### src/rtl/wb_loader_pkg.sv
`default_nettype none
// wb_loader_pkg: shared FSM states, command opcodes and response codes for the
// byte-stream to Wishbone loader.
package wb_loader_pkg;

  typedef enum logic [2:0] {
    IDLE = 3'd0,
    ADDR = 3'd1,
    DATA = 3'd2,
    BUS  = 3'd3,
    RESP = 3'd4
  } state_e;

  localparam logic [7:0] OP_WRITE = 8'h57;
  localparam logic [7:0] OP_READ  = 8'h52;
  localparam logic [7:0] RSP_OK   = 8'h4B;
  localparam logic [7:0] RSP_TMO  = 8'h54;
  localparam logic [7:0] RSP_ERR  = 8'h45;

  // Single-byte responses sit in the top byte so the serializer always sends MSB first.
  function automatic logic [31:0] rsp_word(input logic [7:0] b);
    return {b, 24'h00_0000};
  endfunction

endpackage
`default_nettype wire

### src/rtl/wb_loader_tx.sv
`default_nettype none
// wb_loader_tx: 1-to-4 byte response serializer, MSB first, with a
// valid/ready handshake and a pulse when the final byte is accepted.
module wb_loader_tx (
  input  logic        clock,
  input  logic        reset_n,
  input  logic        load_i,
  input  logic [1:0]  last_i,
  input  logic [31:0] word_i,
  input  logic        tx_ready,
  output logic        tx_valid,
  output logic [7:0]  tx_data,
  output logic        done_o
);

  logic [31:0] shift_q;
  logic [1:0]  left_q;
  logic        valid_q;

  always_ff @(posedge clock or negedge reset_n) begin
    if (!reset_n) begin
      shift_q <= 32'h0;
      left_q  <= 2'd0;
      valid_q <= 1'b0;
    end else if (load_i) begin
      shift_q <= word_i;
      left_q  <= last_i;
      valid_q <= 1'b1;
    end else if (valid_q && tx_ready) begin
      // Shifting in zeros leaves tx_data at 0x00 once the response drains.
      shift_q <= {shift_q[23:0], 8'h00};
      left_q  <= left_q - 2'd1;
      if (left_q == 2'd0) begin
        valid_q <= 1'b0;
      end
    end
  end

  assign tx_valid = valid_q;
  assign tx_data  = shift_q[31:24];
  assign done_o   = valid_q & tx_ready & (left_q == 2'd0);

endmodule
`default_nettype wire

### src/rtl/wb_loader.sv
`default_nettype none
// wb_loader: host byte-stream command decoder driving a single-beat Wishbone
// master with ack timeout and a serialized status/read-data response.
module wb_loader
  import wb_loader_pkg::*;
#(
  parameter int unsigned TIMEOUT = 255
) (
  input  logic        clock,
  input  logic        reset_n,
  input  logic [7:0]  rx_data,
  input  logic        rx_valid,
  output logic        rx_ready,
  output logic [7:0]  tx_data,
  output logic        tx_valid,
  input  logic        tx_ready,
  output logic [31:0] wb_addr_o,
  output logic [31:0] wb_data_o,
  output logic        wb_cyc_o,
  output logic        wb_strobe_o,
  output logic        wb_we_o,
  input  logic [31:0] wb_data_i,
  input  logic        wb_ack_i,
  output logic        busy
);

  localparam logic [7:0] TMO_LAST = 8'(TIMEOUT - 1);

  state_e      state_q;
  logic [1:0]  cnt_q;
  logic        write_q;
  logic [31:0] addr_q;
  logic [31:0] wdata_q;
  logic        cyc_q;
  logic        we_q;
  logic [7:0]  tmo_q;
  logic        rdy_q;

  logic        rx_fire;
  logic        bus_ack;
  logic        bus_tmo;
  logic        bad_op;
  logic        tx_load;
  logic [1:0]  tx_last;
  logic [31:0] tx_word;
  logic        tx_done;

  assign rx_fire = rx_valid & rdy_q;
  assign bus_ack = (state_q == BUS) & wb_ack_i;
  // Ack takes priority over a timeout landing in the same cycle.
  assign bus_tmo = (state_q == BUS) & ~wb_ack_i & (tmo_q == TMO_LAST);
  assign bad_op  = (state_q == IDLE) & rx_fire & (rx_data != OP_WRITE) & (rx_data != OP_READ);

  assign tx_load = bad_op | bus_ack | bus_tmo;
  assign tx_last = (bus_ack && !write_q) ? 2'd3 : 2'd0;
  assign tx_word = bus_ack ? (write_q ? rsp_word(RSP_OK) : wb_data_i)
                 : bus_tmo ? rsp_word(RSP_TMO) : rsp_word(RSP_ERR);

  always_ff @(posedge clock or negedge reset_n) begin
    if (!reset_n) begin
      state_q <= IDLE;
      cnt_q   <= 2'd0;
      write_q <= 1'b0;
      addr_q  <= 32'h0;
      wdata_q <= 32'h0;
      cyc_q   <= 1'b0;
      we_q    <= 1'b0;
      tmo_q   <= 8'd0;
      rdy_q   <= 1'b0;
    end else begin
      unique case (state_q)
        IDLE: begin
          rdy_q <= 1'b1;
          if (rx_fire) begin
            cnt_q <= 2'd0;
            if (rx_data == OP_WRITE || rx_data == OP_READ) begin
              write_q <= (rx_data == OP_WRITE);
              state_q <= ADDR;
            end else begin
              rdy_q   <= 1'b0;
              state_q <= RESP;
            end
          end
        end
        ADDR: begin
          if (rx_fire) begin
            addr_q <= {addr_q[23:0], rx_data};
            cnt_q  <= cnt_q + 2'd1;
            if (cnt_q == 2'd3) begin
              if (write_q) begin
                state_q <= DATA;
              end else begin
                rdy_q   <= 1'b0;
                cyc_q   <= 1'b1;
                we_q    <= 1'b0;
                tmo_q   <= 8'd0;
                state_q <= BUS;
              end
            end
          end
        end
        DATA: begin
          if (rx_fire) begin
            wdata_q <= {wdata_q[23:0], rx_data};
            cnt_q   <= cnt_q + 2'd1;
            if (cnt_q == 2'd3) begin
              rdy_q   <= 1'b0;
              cyc_q   <= 1'b1;
              we_q    <= 1'b1;
              tmo_q   <= 8'd0;
              state_q <= BUS;
            end
          end
        end
        BUS: begin
          if (bus_ack || bus_tmo) begin
            cyc_q   <= 1'b0;
            we_q    <= 1'b0;
            state_q <= RESP;
          end else begin
            tmo_q <= tmo_q + 8'd1;
          end
        end
        RESP: begin
          if (tx_done) begin
            rdy_q   <= 1'b1;
            state_q <= IDLE;
          end
        end
        default: begin
          rdy_q   <= 1'b0;
          cyc_q   <= 1'b0;
          we_q    <= 1'b0;
          state_q <= IDLE;
        end
      endcase
    end
  end

  wb_loader_tx u_tx (
    .clock    (clock),
    .reset_n  (reset_n),
    .load_i   (tx_load),
    .last_i   (tx_last),
    .word_i   (tx_word),
    .tx_ready (tx_ready),
    .tx_valid (tx_valid),
    .tx_data  (tx_data),
    .done_o   (tx_done)
  );

  assign rx_ready    = rdy_q;
  assign wb_addr_o   = addr_q;
  assign wb_data_o   = wdata_q;
  assign wb_cyc_o    = cyc_q;
  assign wb_strobe_o = cyc_q;
  assign wb_we_o     = we_q;
  assign busy        = (state_q != IDLE);

endmodule
`default_nettype wire

### config.mk
export PLATFORM = asap7
export DESIGN_NAME = wb_loader
export DESIGN_NICKNAME = d
export VERILOG_FILES = /design/src/rtl/wb_loader_pkg.sv /design/src/rtl/wb_loader_tx.sv /design/src/rtl/wb_loader.sv
export SDC_FILE = /design/constraint.sdc
export NUM_CORES = 1
export LEC_CHECK = 0
export ABC_AREA = 1
export BUFFER_PORTS_ARGS = -buffer_cell BUFx2_ASAP7_75t_R
export CAP_MARGIN = 30
export CORE_MARGIN = 1.5
export CORE_UTILIZATION = 55
export CORNER = TC
export CTS_CLUSTER_DIAMETER = 25
export DETAILED_ROUTE_END_ITERATION = 6
export GPL_ROUTABILITY_DRIVEN = 0
export PLACE_DENSITY = 0.79
export SLEW_MARGIN = 40
export SYNTH_ARGS = -nofsm -noshare
export SYNTH_HDL_FRONTEND = slang
export SYNTH_SLANG_ARGS = --single-unit
### constraint.sdc
# times in ps, capacitances in fF
create_clock -name clock -period 420 [get_ports clock]
set_input_delay 42 -clock clock [delete_from_list [all_inputs] [get_ports clock]]
set_output_delay 42 -clock clock [all_outputs]
set_load 10 [all_outputs]
After elaboration in Yosys (flattened, before gate mapping)
Cells that the tools add are included.
{ "totals": {"mem_count": 0, "ram_bits": 0, "input_bits": 45, "out_inout_bits": 78, "word_cells": 120, "latch_bits": 0, "regBits": 116, "rom_bits": 0} }
{ "op_classes": {"add_sub_neg": 3, "n_shift": 0, "order_cmp": 0, "n_bitwise": 14, "n_eq_ne": 20, "div_mod_pow": 0, "reduce_logical": 23, "multipliers": 0, "muxes": 48} }
{ "ops": {"columns": ["op", "count"], "rows": [
  ["two-way mux 32 bit", 4],
  ["two-way mux 8 bit", 6],
  ["two-way mux 29 bit", 1],
  ["AND reduction 7 bit", 4],
  ["two-way mux 3 bit", 8],
  ["case mux 8 bit (3 select lines)", 1],
  ["two-way mux 1 bit", 18],
  ["== test 8 x 7 -> 1 bit (second input constant)", 2],
  ["inequality test 2 bit (second input constant)", 8],
  ["inequality test 8 x 7 -> 1 bit (second input constant)", 2],
  ["case mux 3 bit (5 select lines)", 1],
  ["two-way mux 2 bit", 5],
  ["bitwise AND 1 bit", 9],
  ["adder 8 x 1 -> 8 bit (second input constant)", 1],
  ["== test 8 bit (second input constant)", 1],
  ["case mux 1 bit (4 select lines)", 2],
  ["== test 3 x 2 -> 1 bit (second input constant)", 2],
  ["AND reduction 2 bit", 3],
  ["AND reduction 3 bit", 2],
  ["nonzero test 2 bit", 3],
  ["nonzero test 3 bit", 2],
  ["case mux 1 bit (5 select lines)", 1],
  ["inequality test 2 x 1 -> 1 bit (second input constant)", 2],
  ["case mux 2 bit (2 select lines)", 1],
  ["13 further kinds", 19]
]} }

Logic depth before layout (Yosys ltp)
Gate-level depths: netlist of run 1.
{ "depth": {"word_depth": 8, "mapped_depth": 10, "ltp_nobuf": 9} }

Modules after synthesis
A second synthesis of run 1 with hierarchy kept.
{ "unflattened": {"hier_cells": 689, "area_unflattened_um2": 95.761} }
{ "by_module_without_submodules": {"columns": ["module", "seq_area_each_um2", "cells_per_inst", "instances", "area_per_inst_um2"], "rows": [
  ["wb_loader", 30.705, 499, 1, 67.287],
  ["wb_loader_tx", 13.268, 190, 1, 28.475]
]} }

Worst setup path before layout of run 1
No wires, ideal clock.
{ "synth_path": {"path_type": "reg-to-reg", "startpoint": "register state_q[1]", "endpoint": "register tmo_q[1]", "path_buffers": 0, "synth_period_minus_slack_ps": 310.2, "required_ps": 391.8, "stages_incl_launch_ff": 10, "t_arrival_ps": 282.0, "setup_slack_ps": 109.8, "setup_time_ps": 28.2, "cell_sequence": "DFFASRHQNx1 -> INVx2 -> NAND2x1 -> NOR2x1 -> OAI21x1 -> NAND2x2 -> INVx3 -> NAND2x2 -> INVx2 -> OAI21x1"} }
{ "synth_between": {"elab_chain_len": 6, "word_cells_on_any_way": 16, "cone_classes": "eq/ne: 9; mux: 1; bitwise: 3; reduce/logical: 3"} }
{ "synth_lines": {"columns": ["element", "line_no", "text"], "rows": [
  ["start: declaration", "wb_loader.sv:29", "state_e state_q;"],
  ["start signal: assignment", "wb_loader.sv:61", "state_q <= IDLE;"],
  ["start signal: assignment", "wb_loader.sv:78", "state_q <= ADDR;"],
  ["start signal: assignment", "wb_loader.sv:81", "state_q <= RESP;"],
  ["== test 3 x 2 -> 1 bit", "wb_loader.sv:49, wb_loader.sv:51, wb_loader.sv:71", null],
  ["bitwise AND 1 bit (2 in series)", "wb_loader.sv:51", "assign bus_tmo = (state_q == BUS) & ~wb_ack_i & (tmo_q == TMO_LAST);"],
  ["logical OR 1 bit", "wb_loader.sv:116", "if (bus_ack || bus_tmo) begin"],
  ["inequality test 2 bit (no source line)", null, null],
  ["AND reduction 7 bit (no source line)", null, null],
  ["end signal: assignment", "wb_loader.sv:121", "tmo_q <= tmo_q + 8'd1;"],
  ["end: declaration", "wb_loader.sv:36", "logic [7:0] tmo_q;"]
]} }
Parallel ways exist; a longest one is shown, timed or not.
A chain may end at the register's enable or synchronous reset.

Worst setup path after layout of run 1
{ "layout_path": {"startpoint": "register state_q[0]", "endpoint": "register u_tx.left_q[1]"} }
{ "layout_between": {"elab_chain_len": 7, "word_cells_on_any_way": 14, "cone_classes": "eq/ne: 1; mux: 2; bitwise: 8; reduce/logical: 3"} }
{ "layout_lines": {"columns": ["element", "line_no", "text"], "rows": [
  ["zero test 3 bit", "wb_loader.sv:52", "assign bad_op = (state_q == IDLE) & rx_fire & (rx_data != OP_WRITE) & (rx_data != OP_READ);"],
  ["bitwise AND 1 bit (3 in series)", "wb_loader.sv:52", null],
  ["bitwise OR 1 bit (2 in series)", "wb_loader.sv:54", "assign tx_load = bad_op | bus_ack | bus_tmo;"],
  ["two-way mux 2 bit / nonzero test 2 bit (equally long branches)", null, null],
  ["end signal: assignment", "wb_loader_tx.sv:27", "left_q <= last_i;"],
  ["end signal: assignment", "wb_loader_tx.sv:32", "left_q <= left_q - 2'd1;"],
  ["end: declaration", "wb_loader_tx.sv:17", "logic [1:0] left_q;"]
]} }
Parallel ways exist; a longest one is shown, timed or not.

==> results of run 1 <==
==> what timing repair did <==
action                                 CTS  global route
resized for setup                        0             0
endpoints found under the hold margin   89             5
setup endpoints to repair                0             0
hold buffers                            49             5
==> worst min path at each step <==
stage,to,slack (ps),cells past startpoint
5_1_grt,wb_data_o[6]$_DFFE_PN0P_,1,3
4_1_cts,u_tx.shift_q[2]$_DFFE_PN0P_,0.04,4
3_5_place_dp,wb_we_o$_DFFE_PN0P_,58,1
3_3_place_gp,wb_we_o$_DFFE_PN0P_,58,1
2_1_floorplan,cnt_q[0]$_DFFE_PN0P_,21,0
6_report,wb_data_o[4]$_DFFE_PN0P_,5,3
==> stage by stage <==
stage          setup slack, ps  power (mW)    util  instances
3_5_place_dp             48.31       2.003  0.6510        971
4_1_cts                  40.55       2.376  0.7039       1051
2_1_floorplan            109.8       1.815       -        785
6_report                 37.23       2.366  0.7061       1056
5_1_grt                  21.47       2.444  0.7061       1056
3_3_place_gp             56.21       1.985  0.6510        971
==> power by group <==
group          switching, mW  internal [mW]
clock network          0.135          0.230
registers              0.131          0.562
logic                  0.906          0.401
total                   1.17           1.19
==> Yosys cell counts, drive strengths merged <==
cell and instances:
NOR3 8, TIEHI 1, NAND2 62, AO21 71
XNOR2 1, INV 120, NAND3 18, BUF 41
OAI21 34, AND2 7, OR3 11, OA21 7
OR2 1, DFFASRHQN 116, AOI21 51, AND3 22
NOR2 98, OA22 1
==> layer usage <==
metal / vias to the layer above / wire (um)
M7: - / 0
M5: 0 / 64
M4: 70 / 186
M1: 2525 / -
M6: 0 / 0
M3: 413 / 895
M2: 3537 / 688
==> kinds of logic after synthesis <==
kind of cell | share of synthesized area
flip-flops | 0.4735
AO/OA/AOI/OAI | 0.1829
XOR/XNOR | 0.001727
other | 0.0004710
AND/OR/NAND/NOR | 0.2426
buffers and inverters | 0.09876
==> flip-flops by register name (all words and copies together) (netlist names) <==
name / count
u_tx.left_q: 2
tmo_q: 8
wb_we_o: 1
cnt_q: 2
wb_data_o: 32
u_tx.tx_valid: 1
wb_addr_o: 32
write_q: 1
u_tx.shift_q: 32
wb_cyc_o: 1
rx_ready: 1
state_q: 3
==> layout make-up <==
type,count,area (sq um),share of cell area
tie cells,116,5.074,0.04369
clock buffers,25,4.651,0.04005
flip-flops and latches,116,43.97,0.3787
inverters,120,5.380,0.04633
clock inverters,6,0.4811,0.004143
well taps,94,2.741,0.02360
repair buffers,187,14.16,0.1219
multi-input cells,392,39.67,0.3416
==> critical path: stages (launching register included) <==
cell	delay [ps]
DFFASRHQNx1_ASAP7_75t_R	94
NOR2x2_ASAP7_75t_R	25
AND3x1_ASAP7_75t_R	63
AOI21x1_ASAP7_75t_R	34
NAND2x1_ASAP7_75t_R	40
NOR2x2_ASAP7_75t_R	62
OAI21x1_ASAP7_75t_R	30
==> placed cells by master (no fill, tap or decap) <==
master                   netlist  final
INVx5_ASAP7_75t_R              1      2
INVx1_ASAP7_75t_R            115    115
NOR3x1_ASAP7_75t_R             7      7
AOI21x1_ASAP7_75t_R           51     51
OA22x2_ASAP7_75t_R             1      1
OAI21x1_ASAP7_75t_R           34     34
INVx4_ASAP7_75t_R              0      1
NAND2x2_ASAP7_75t_R            5      5
BUFx10_ASAP7_75t_R             0     19
XNOR2x2_ASAP7_75t_R            1      1
NOR2x1_ASAP7_75t_R            92     92
NOR2x2_ASAP7_75t_R             6      6
BUFx8_ASAP7_75t_R              0      3
AND2x2_ASAP7_75t_R             7      7
BUFx2_ASAP7_75t_R             26    177
AND3x1_ASAP7_75t_R            22     22
TIEHIx1_ASAP7_75t_R            1    116
BUFx4_ASAP7_75t_R              0      1
INVx2_ASAP7_75t_R              3      3
INVx3_ASAP7_75t_R              1      5
OA21x2_ASAP7_75t_R             7      7
DFFASRHQNx1_ASAP7_75t_R      116    116
NOR3x2_ASAP7_75t_R             1      1
OR2x2_ASAP7_75t_R              1      1
AO21x1_ASAP7_75t_R            71     71
NAND2x1_ASAP7_75t_R           57     57
NAND3x1_ASAP7_75t_R           18     18
BUFx3_ASAP7_75t_R              7      6
OR3x1_ASAP7_75t_R             11     11
BUFx6f_ASAP7_75t_R             7      6
==> results.md, run 1 <==
Place:
- After detailed placement, the total cell area comes to 107.1 sq um.
- Summed over all nets, the half-perimeter wirelength after detailed placement is 1.360 mm.
- The number of port buffers is 122.

Global route:
- The global routing M3 resource utilization is 0.1713.
- The global routing usage on M4 is 0.02772.
- Across every metal layer, demand over resource in global routing totals 0.08781.
- The first global-routing pass estimated 3.002 mm of wire.
- The largest net degree at the start of global routing is 75.
- The number of global-route vias before repair was 6,108.
- For this run, global-route usage on M2 was measured as 0.2040.
- The most used routing layer is M2.
- Global routing finished with a remaining overflow of 0.

CTS:
- The CTS tree is built.
- The clock-pin slew reported for the worst setup and hold paths after clock tree synthesis is 13 ps.
- The tree is rooted in a BUFx4_ASAP7_75t_R.
- The total clock buffers created by CTS is 17.
- Counting along the longest clock path gives a buffer depth of 2.
- The clock drives 116 sinks.
- The number of setup buffers added after CTS is 0.
- The later pin in the worst-skew pair is clocked with a latency of 82 ps.
- The deepest level of the CTS H-tree is 4.

Die:
- The starting density of the core is 0.5646.
- The height of the die is 15.99 um.
- The number of primary I/O pins is 123.
- The die is 15.99 um wide.
- In this run the standard cell core region covers 164.5 sq um.
- The initialized floorplan defines 47 standard-cell rows.
- The total die area is 255.8 sq um.

Power and ir drop:
- The worst-case IR drop observed on VDD is 0.005230 V.
- The total power divided by cell area is 20,370 nW/um^2.
- In this run the static leakage power is 76.11 nW.

Timing:
- The final-report setup violation count is 0.
- The final worst hold slack is 4.561 ps.
- The highest clock rate is 2613 MHz.
- The tightest slew margin relative to the limit is 0.5010.
- For the pin with the worst max-slew slack, the measured transition is 159.7 ps.
- The final cycle utilization of the critical path is 0.9113.
- The clock skew after layout is 5.182 ps.
- The total negative setup slack is 0 ps.
- The final count of pins violating max slew is 0.
- Setup repair after global routing left no endpoint under its margin.
- For the finished layout, the period the worst path requires is 382.8 ps.
- The hold violation count in the final report is 0.

Routing:
- The number of antenna-violating nets in the routed design is 0.
- The number of vias in the routed layout is 6,545.
- Dividing the detail-routed wire length by the instance count gives 1.737 um.
- The first-pass detailed-route iteration total is 4.
- Dividing the detail-routed via count by the number of cells gives 6.198.
- For this run, design rule violations remaining after detail routing come to 0.
- In this run, the number of DRC markers left after iteration 0 of detailed routing was 201.
- The final layout contains routed wiring with a total length of 1.834 mm.

Critical path:
- The required arrival time at the worst endpoint is 476 ps.
- In this run the worst path has a maximum fanout of 22.
- The startpoint of the worst setup timing path is state_q[0]$_DFFE_PN0P_.
- The number of cells on the worst reg-to-reg path is 6.
- Following the worst setup path forward leads to its endpoint at u_tx.left_q[1]$_DFFE_PN0P_.
- The worst register-to-register path begins at state_q[0]$_DFFE_PN0P_.
- The endpoint of the most critical register-to-register path is u_tx.left_q[1]$_DFFE_PN0P_.
- The type of the worst setup path is register to register.
- The slack of the worst reg-to-reg path is 37 ps.
- The critical path capture point type is a register.
- The data arrival time at the worst-slack endpoint is 438 ps.
- STA classifies the critical path startpoint as a register.

Final layout:
- The count of nets after finishing is 995.
- With fillers left out, the area of the finished cells amounts to 116.1 sq um.
- The layout filler cell count is 833.
- From synthesis to final layout, the design area changed by 25.06%.
- The share of layout cells above drive strength 1 is 0.2620.
- The antenna diode instance count is 0.

Logic synthesis:
- In this run the cell area of the synthesized design comes to 92.86 sq um.
- The sequential-to-total area share from yosys stat is 0.4735.
- For this run, the number of Yosys warnings is 1.
- The cell count after synthesis came out at 670.
- By area the synthesized netlist is led by DFFASRHQNx1_ASAP7_75t_R, NOR2x1_ASAP7_75t_R, AO21x1_ASAP7_75t_R.
- The top cell type's share of synthesized area is 0.4735.
- The synthesized netlist contains 27 unique library cells.
- The top cell type by total area after synthesis is DFFASRHQNx1_ASAP7_75t_R.
- The post-synthesis average cell area is 0.1386 sq um.
- The post-synthesis sequential element count is 116.

Hold path:
- The worst hold path begins at rx_data[4].
- The class of the most critical hold timing path is primary input to register.

Status:
- The run finished with clean final reports.

Job:
- The max-capacitance violation count is 0.
No activity file was read; power rests on OpenSTA's default activity.
==> inputs of run 2 (changes only) <==
- SETUP_SLACK_MARGIN: unset -> 5.0
- SYNTH_HIERARCHICAL: unset -> 1
- SYNTH_MINIMUM_KEEP_SIZE: unset -> 0
==> run 2 against run 1 <==
  * Sequential power down 24%
  * Clock power increased by 1%
  * Area after synthesis is 3.1% higher
  * Highest routed layer unchanged
  * Sequential cell count did not move
  * Hold slack improved by 0.36 ps
  * Clock-buffer cell count decreased by 3
  * Final cell count rose by 0.38%
  * Die area up 2.5%
  * Combinational power is 23% lower
  * Critical endpoint is now u_tx/shift_q[21]$_DFFE_PN0P_
  * Sequential share of layout area down 0.52 points
  * Worst setup slack worse by 10 ps
  * Clock skew rose by 1.7 ps
  * Largest cell class unchanged
==> results.md, run 2 <==
Status:
- The run finished with clean final reports.

Routing:
- The first-pass detailed-route iteration total is 4 (unchanged).
- The residual DRC count is 0 (unchanged).
- The number of vias in the routed layout is 6,564 (+0.29%).
- The number of antenna-violating nets in the routed design is 0 (unchanged).
- The wire length per cell is 1.700 um (-2.1%).
- The post-detailed-routing wire length was 1.802 mm (-1.7%).
- The number of DRC markers in iteration 0 is 161 (-20%).
- The via-per-instance ratio is 6.192 (about the same).

Critical path:
- The maximum single-stage delay on the critical path came to 100 ps (+6 ps).
- The cell repeated most along the worst path is AOI21x1_ASAP7_75t_R.
- The data arrival time at the worst-slack endpoint is 454 ps (+16 ps).
- The slowest stage of the critical path belongs to the cell DFFASRHQNx1_ASAP7_75t_R.
- The worst path buffer plus inverter count was 4 (+4).
- STA classifies the critical path startpoint as a register.
- The required arrival time at the worst endpoint is 481 ps (+6 ps).
- The critical path capture point type is a register.
- Walking the worst path, the cells encountered are INVx1, NOR2x1, INVx1, AOI21x1, AOI21x1, INVx2, BUFx3, NOR2x1, AOI21x1, OAI21x1.
- The type of the worst setup path is register to register.
- The kind of cell with the highest combined delay along the critical path is buffers and inverters.
- The worst-path maximum fanout is 32 (+45%).

Global route:
- The overall track demand over capacity in global routing is 0.08548 (-0.002323).
- The number of global-route vias before repair is 5,951 (-2.6%).
- The largest net degree at the start of global routing is 65 (-13%).
- The global-route wire length before repair is 2.937 mm (-2.2%).
- The total grt overflow is 0 (unchanged).

Die:
- The starting density of the core is 0.5608 (-0.003839).
- The horizontal extent of the die was 16.20 um (+1.3%).
- The core region area is 170.8 sq um (+3.8%).
- The number of cell rows is 48 (+2.1%).
- The height of the die was 16.20 um (+1.3%).
- The number of primary I/O pins came to 123 (unchanged).
- The total die area is 262.3 sq um (+2.5%).

Power and ir drop:
- The total power divided by cell area is 16,200 nW/um^2 (-20%).
- The part of the power in the clock network is 0.194 (+0.040).
- The total power is 1.907 mW (-19%).
- The worst voltage drop across the vdd grid is 0.004780 V (-8.6%).
- The fraction of power consumed by combinational cells is 0.531 (-0.022).
- The switching power summed over all nets is 0.9501 mW (-19%).
- The net switching fraction of the power is 0.4982 (+0.002649).
- The cell internal power dissipation is 0.9567 mW (-20%).
- The leakage power summed over all cells came to 84.46 nW (+11%).
- The sequential share of power came to 0.275 (-0.018).

Final layout:
- The antenna diode instance count is 0 (unchanged).
- The share of layout cells above drive strength 1 came to 0.2718 (+0.009830).
- The top cell types in the final layout, fill and taps aside, are BUFx2_ASAP7_75t_R, DFFASRHQNx1_ASAP7_75t_R, TIEHIx1_ASAP7_75t_R, NOR2x1_ASAP7_75t_R, INVx1_ASAP7_75t_R.
- The count of nets after finishing is 997 (+0.20%).
- The area added between synthesis and finish is 22.95%.
- The layout filler cell count came to 896 (+7.6%).
- The most common library cell in the layout ignoring fill and taps is BUFx2_ASAP7_75t_R.

Logic synthesis:
- The most used flip-flop cell after synthesis is DFFASRHQNx1_ASAP7_75t_R.
- DFFASRHQNx1_ASAP7_75t_R takes more of the synthesized area than any other cell.
- The post-synthesis average cell area was 0.1390 sq um (+0.28%).
- The post-synthesis sequential element count is 116 (unchanged).
- The sequential-to-total area share from yosys stat is 0.4592 (-0.01435).
- The count of warnings emitted by yosys is 33 (+32).
- The top cell type's share of synthesized area is 0.4592 (-0.01435).
- The most frequently used cell type in the post-synthesis netlist is DFFASRHQNx1_ASAP7_75t_R.
- The post-synthesis cell area is 95.76 sq um (+3.1%).
- By count the netlist is led by DFFASRHQNx1_ASAP7_75t_R, NOR2x1_ASAP7_75t_R, INVx1_ASAP7_75t_R.
- The async set-reset flop share out of synthesis is 1.000 (unchanged).
- By area the synthesized netlist is led by DFFASRHQNx1_ASAP7_75t_R, NOR2x1_ASAP7_75t_R, AO21x1_ASAP7_75t_R.
- The count of mapped cells out of synthesis is 689 (+2.8%).
- The number of library cell types mapped by synthesis came to 33 (+22%).

CTS:
- TritonCTS built the clock tree.
- The buffer levels on the longest clock path is 2 (unchanged).
- The total clock buffers created by CTS is 17 (unchanged).
- The clock-pin slew reported for the worst setup and hold paths after clock tree synthesis is 14 ps (about the same).
- The number of setup buffers added after CTS is 0 (unchanged).
- The source-to-sink clock delay at the later pin of the worst-skew pair came to 85 ps (+2 ps).
- The deepest level of the CTS H-tree came to 4 (unchanged).
- The CTS root buffer is BUFx4_ASAP7_75t_R.
- The count of clock tree sinks was 116 (unchanged).
- The quantity of hold-fixing buffers added after cts is 31 (-37%).
- The total of cells resized after clock tree synthesis is 0 (unchanged).

Hold path:
- The class of the most critical hold timing path is primary input to register.

Timing:
- Setup repair after global routing left no endpoint under its margin.
- The final worst hold slack is 4.924 ps (+0.3628 ps).
- The slew at the pin with the worst max-slew slack is 113.9 ps (-45.73 ps).
- The clock skew after layout is 6.923 ps (+1.741 ps).
- The final count of pins violating max slew came to 0 (unchanged).
- The final cycle utilization of the critical path was 0.9362 (+0.02489).
- The total negative setup slack came to 0 ps (unchanged).
- The final-report setup violation count is 0 (unchanged).
- The highest clock rate was 2543 MHz (-2.7%).
- The hold violation count in the final report is 0 (unchanged).
- The tightest slew margin relative to the limit is 0.6439 (+0.1429).
- The setup slack of the critical path after layout was 26.78 ps (-10.45 ps).
- The minimum clock period is 393.2 ps (+10.45 ps).

Job:
- The max-capacitance violation count is 0 (unchanged).

Place:
- The number of port buffers is 122 (unchanged).
- The post-detailed-placement half-perimeter wirelength is 1.321 mm (-2.8%).
- The worst slack at placement is 28.88 ps (-19.42 ps).
[run 2: final timing paths]
check / depth (start not counted) / start / end / slack, ps
min in group asynchronous: 5 / reset_n / wb_data_o[31]$_DFFE_PN0P_ / 14
hold reg to reg: 1 / u_tx/shift_q[30]$_DFFE_PN0P_ / u_tx/shift_q[30]$_DFFE_PN0P_ / 56
setup / recovery: 10 / state_q[0]$_DFFE_PN0P_ / u_tx/shift_q[21]$_DFFE_PN0P_ / 27
setup reg to reg: 10 / state_q[0]$_DFFE_PN0P_ / u_tx/shift_q[21]$_DFFE_PN0P_ / 27
hold / removal: 5 / wb_data_i[24] / u_tx/shift_q[24]$_DFFE_PN0P_ / 5
max in group asynchronous: 6 / reset_n / tmo_q[1]$_DFFE_PN0P_ / 324
[run 2: power groups by stage]
stage | Clock (mW) | Sequential, mW | Combinational, mW
after floorplan | 0 | 0.507 | 0.916
after global placement | 0 | 0.529 | 1.00
after detailed placement | 0 | 0.531 | 1.01
after CTS | 0.373 | 0.525 | 1.02
after global routing | 0.386 | 0.532 | 1.06
final | 0.370 | 0.524 | 1.01
[run 2: tightest hold or removal path, delay by kind of cell]
kind	cells	cell delay [ps]
AOI/OAI and AO/OA	3	35
buffers and inverters	2	25
[run 2: cell type report]
type	count	area [sq um]	area share
inverters	112	5.132	0.04359
multi-input cells	415	41.96	0.3564
tie cells	116	5.074	0.04310
well taps	96	2.799	0.02378
repair buffers	174	13.63	0.1158
flip-flops and latches	116	43.97	0.3735
clock inverters	9	0.8019	0.006811
clock buffers	22	4.359	0.03703
[run 2: routing by layer]
layer	global-route usage	part of all wire	wire length, um
M2	0.2011	0.39	697
M3	0.1658	0.49	886
M4	0.02679	0.085	154
M5	0.02586	0.035	63
M6	0	0	0
M7	0	0	0
[run 2: stage by stage]
stage / utilization / cells / cell area [sq um]
2_1_floorplan: - / 803 / 100.7
3_3_place_gp: 0.6401 / 991 / 109.3
3_5_place_dp: 0.6439 / 993 / 109.9
4_1_cts: 0.6873 / 1055 / 117.4
5_1_grt: 0.6895 / 1060 / 117.7
6_report: 0.6895 / 1060 / 117.7
[run 2: cell families (layout without fill, tap and decap cells)]
| kind of cell | count (synthesis) | in the layout | synth area share |
|---|---|---|---|
| other | 2 | 116 | 0.0009135 |
| AO/OA/AOI/OAI | 172 | 172 | 0.1920 |
| buffers and inverters | 156 | 317 | 0.1017 |
| XOR/XNOR | 1 | 1 | 0.001675 |
| flip-flops | 116 | 116 | 0.4592 |
| AND/OR/NAND/NOR | 242 | 242 | 0.2445 |
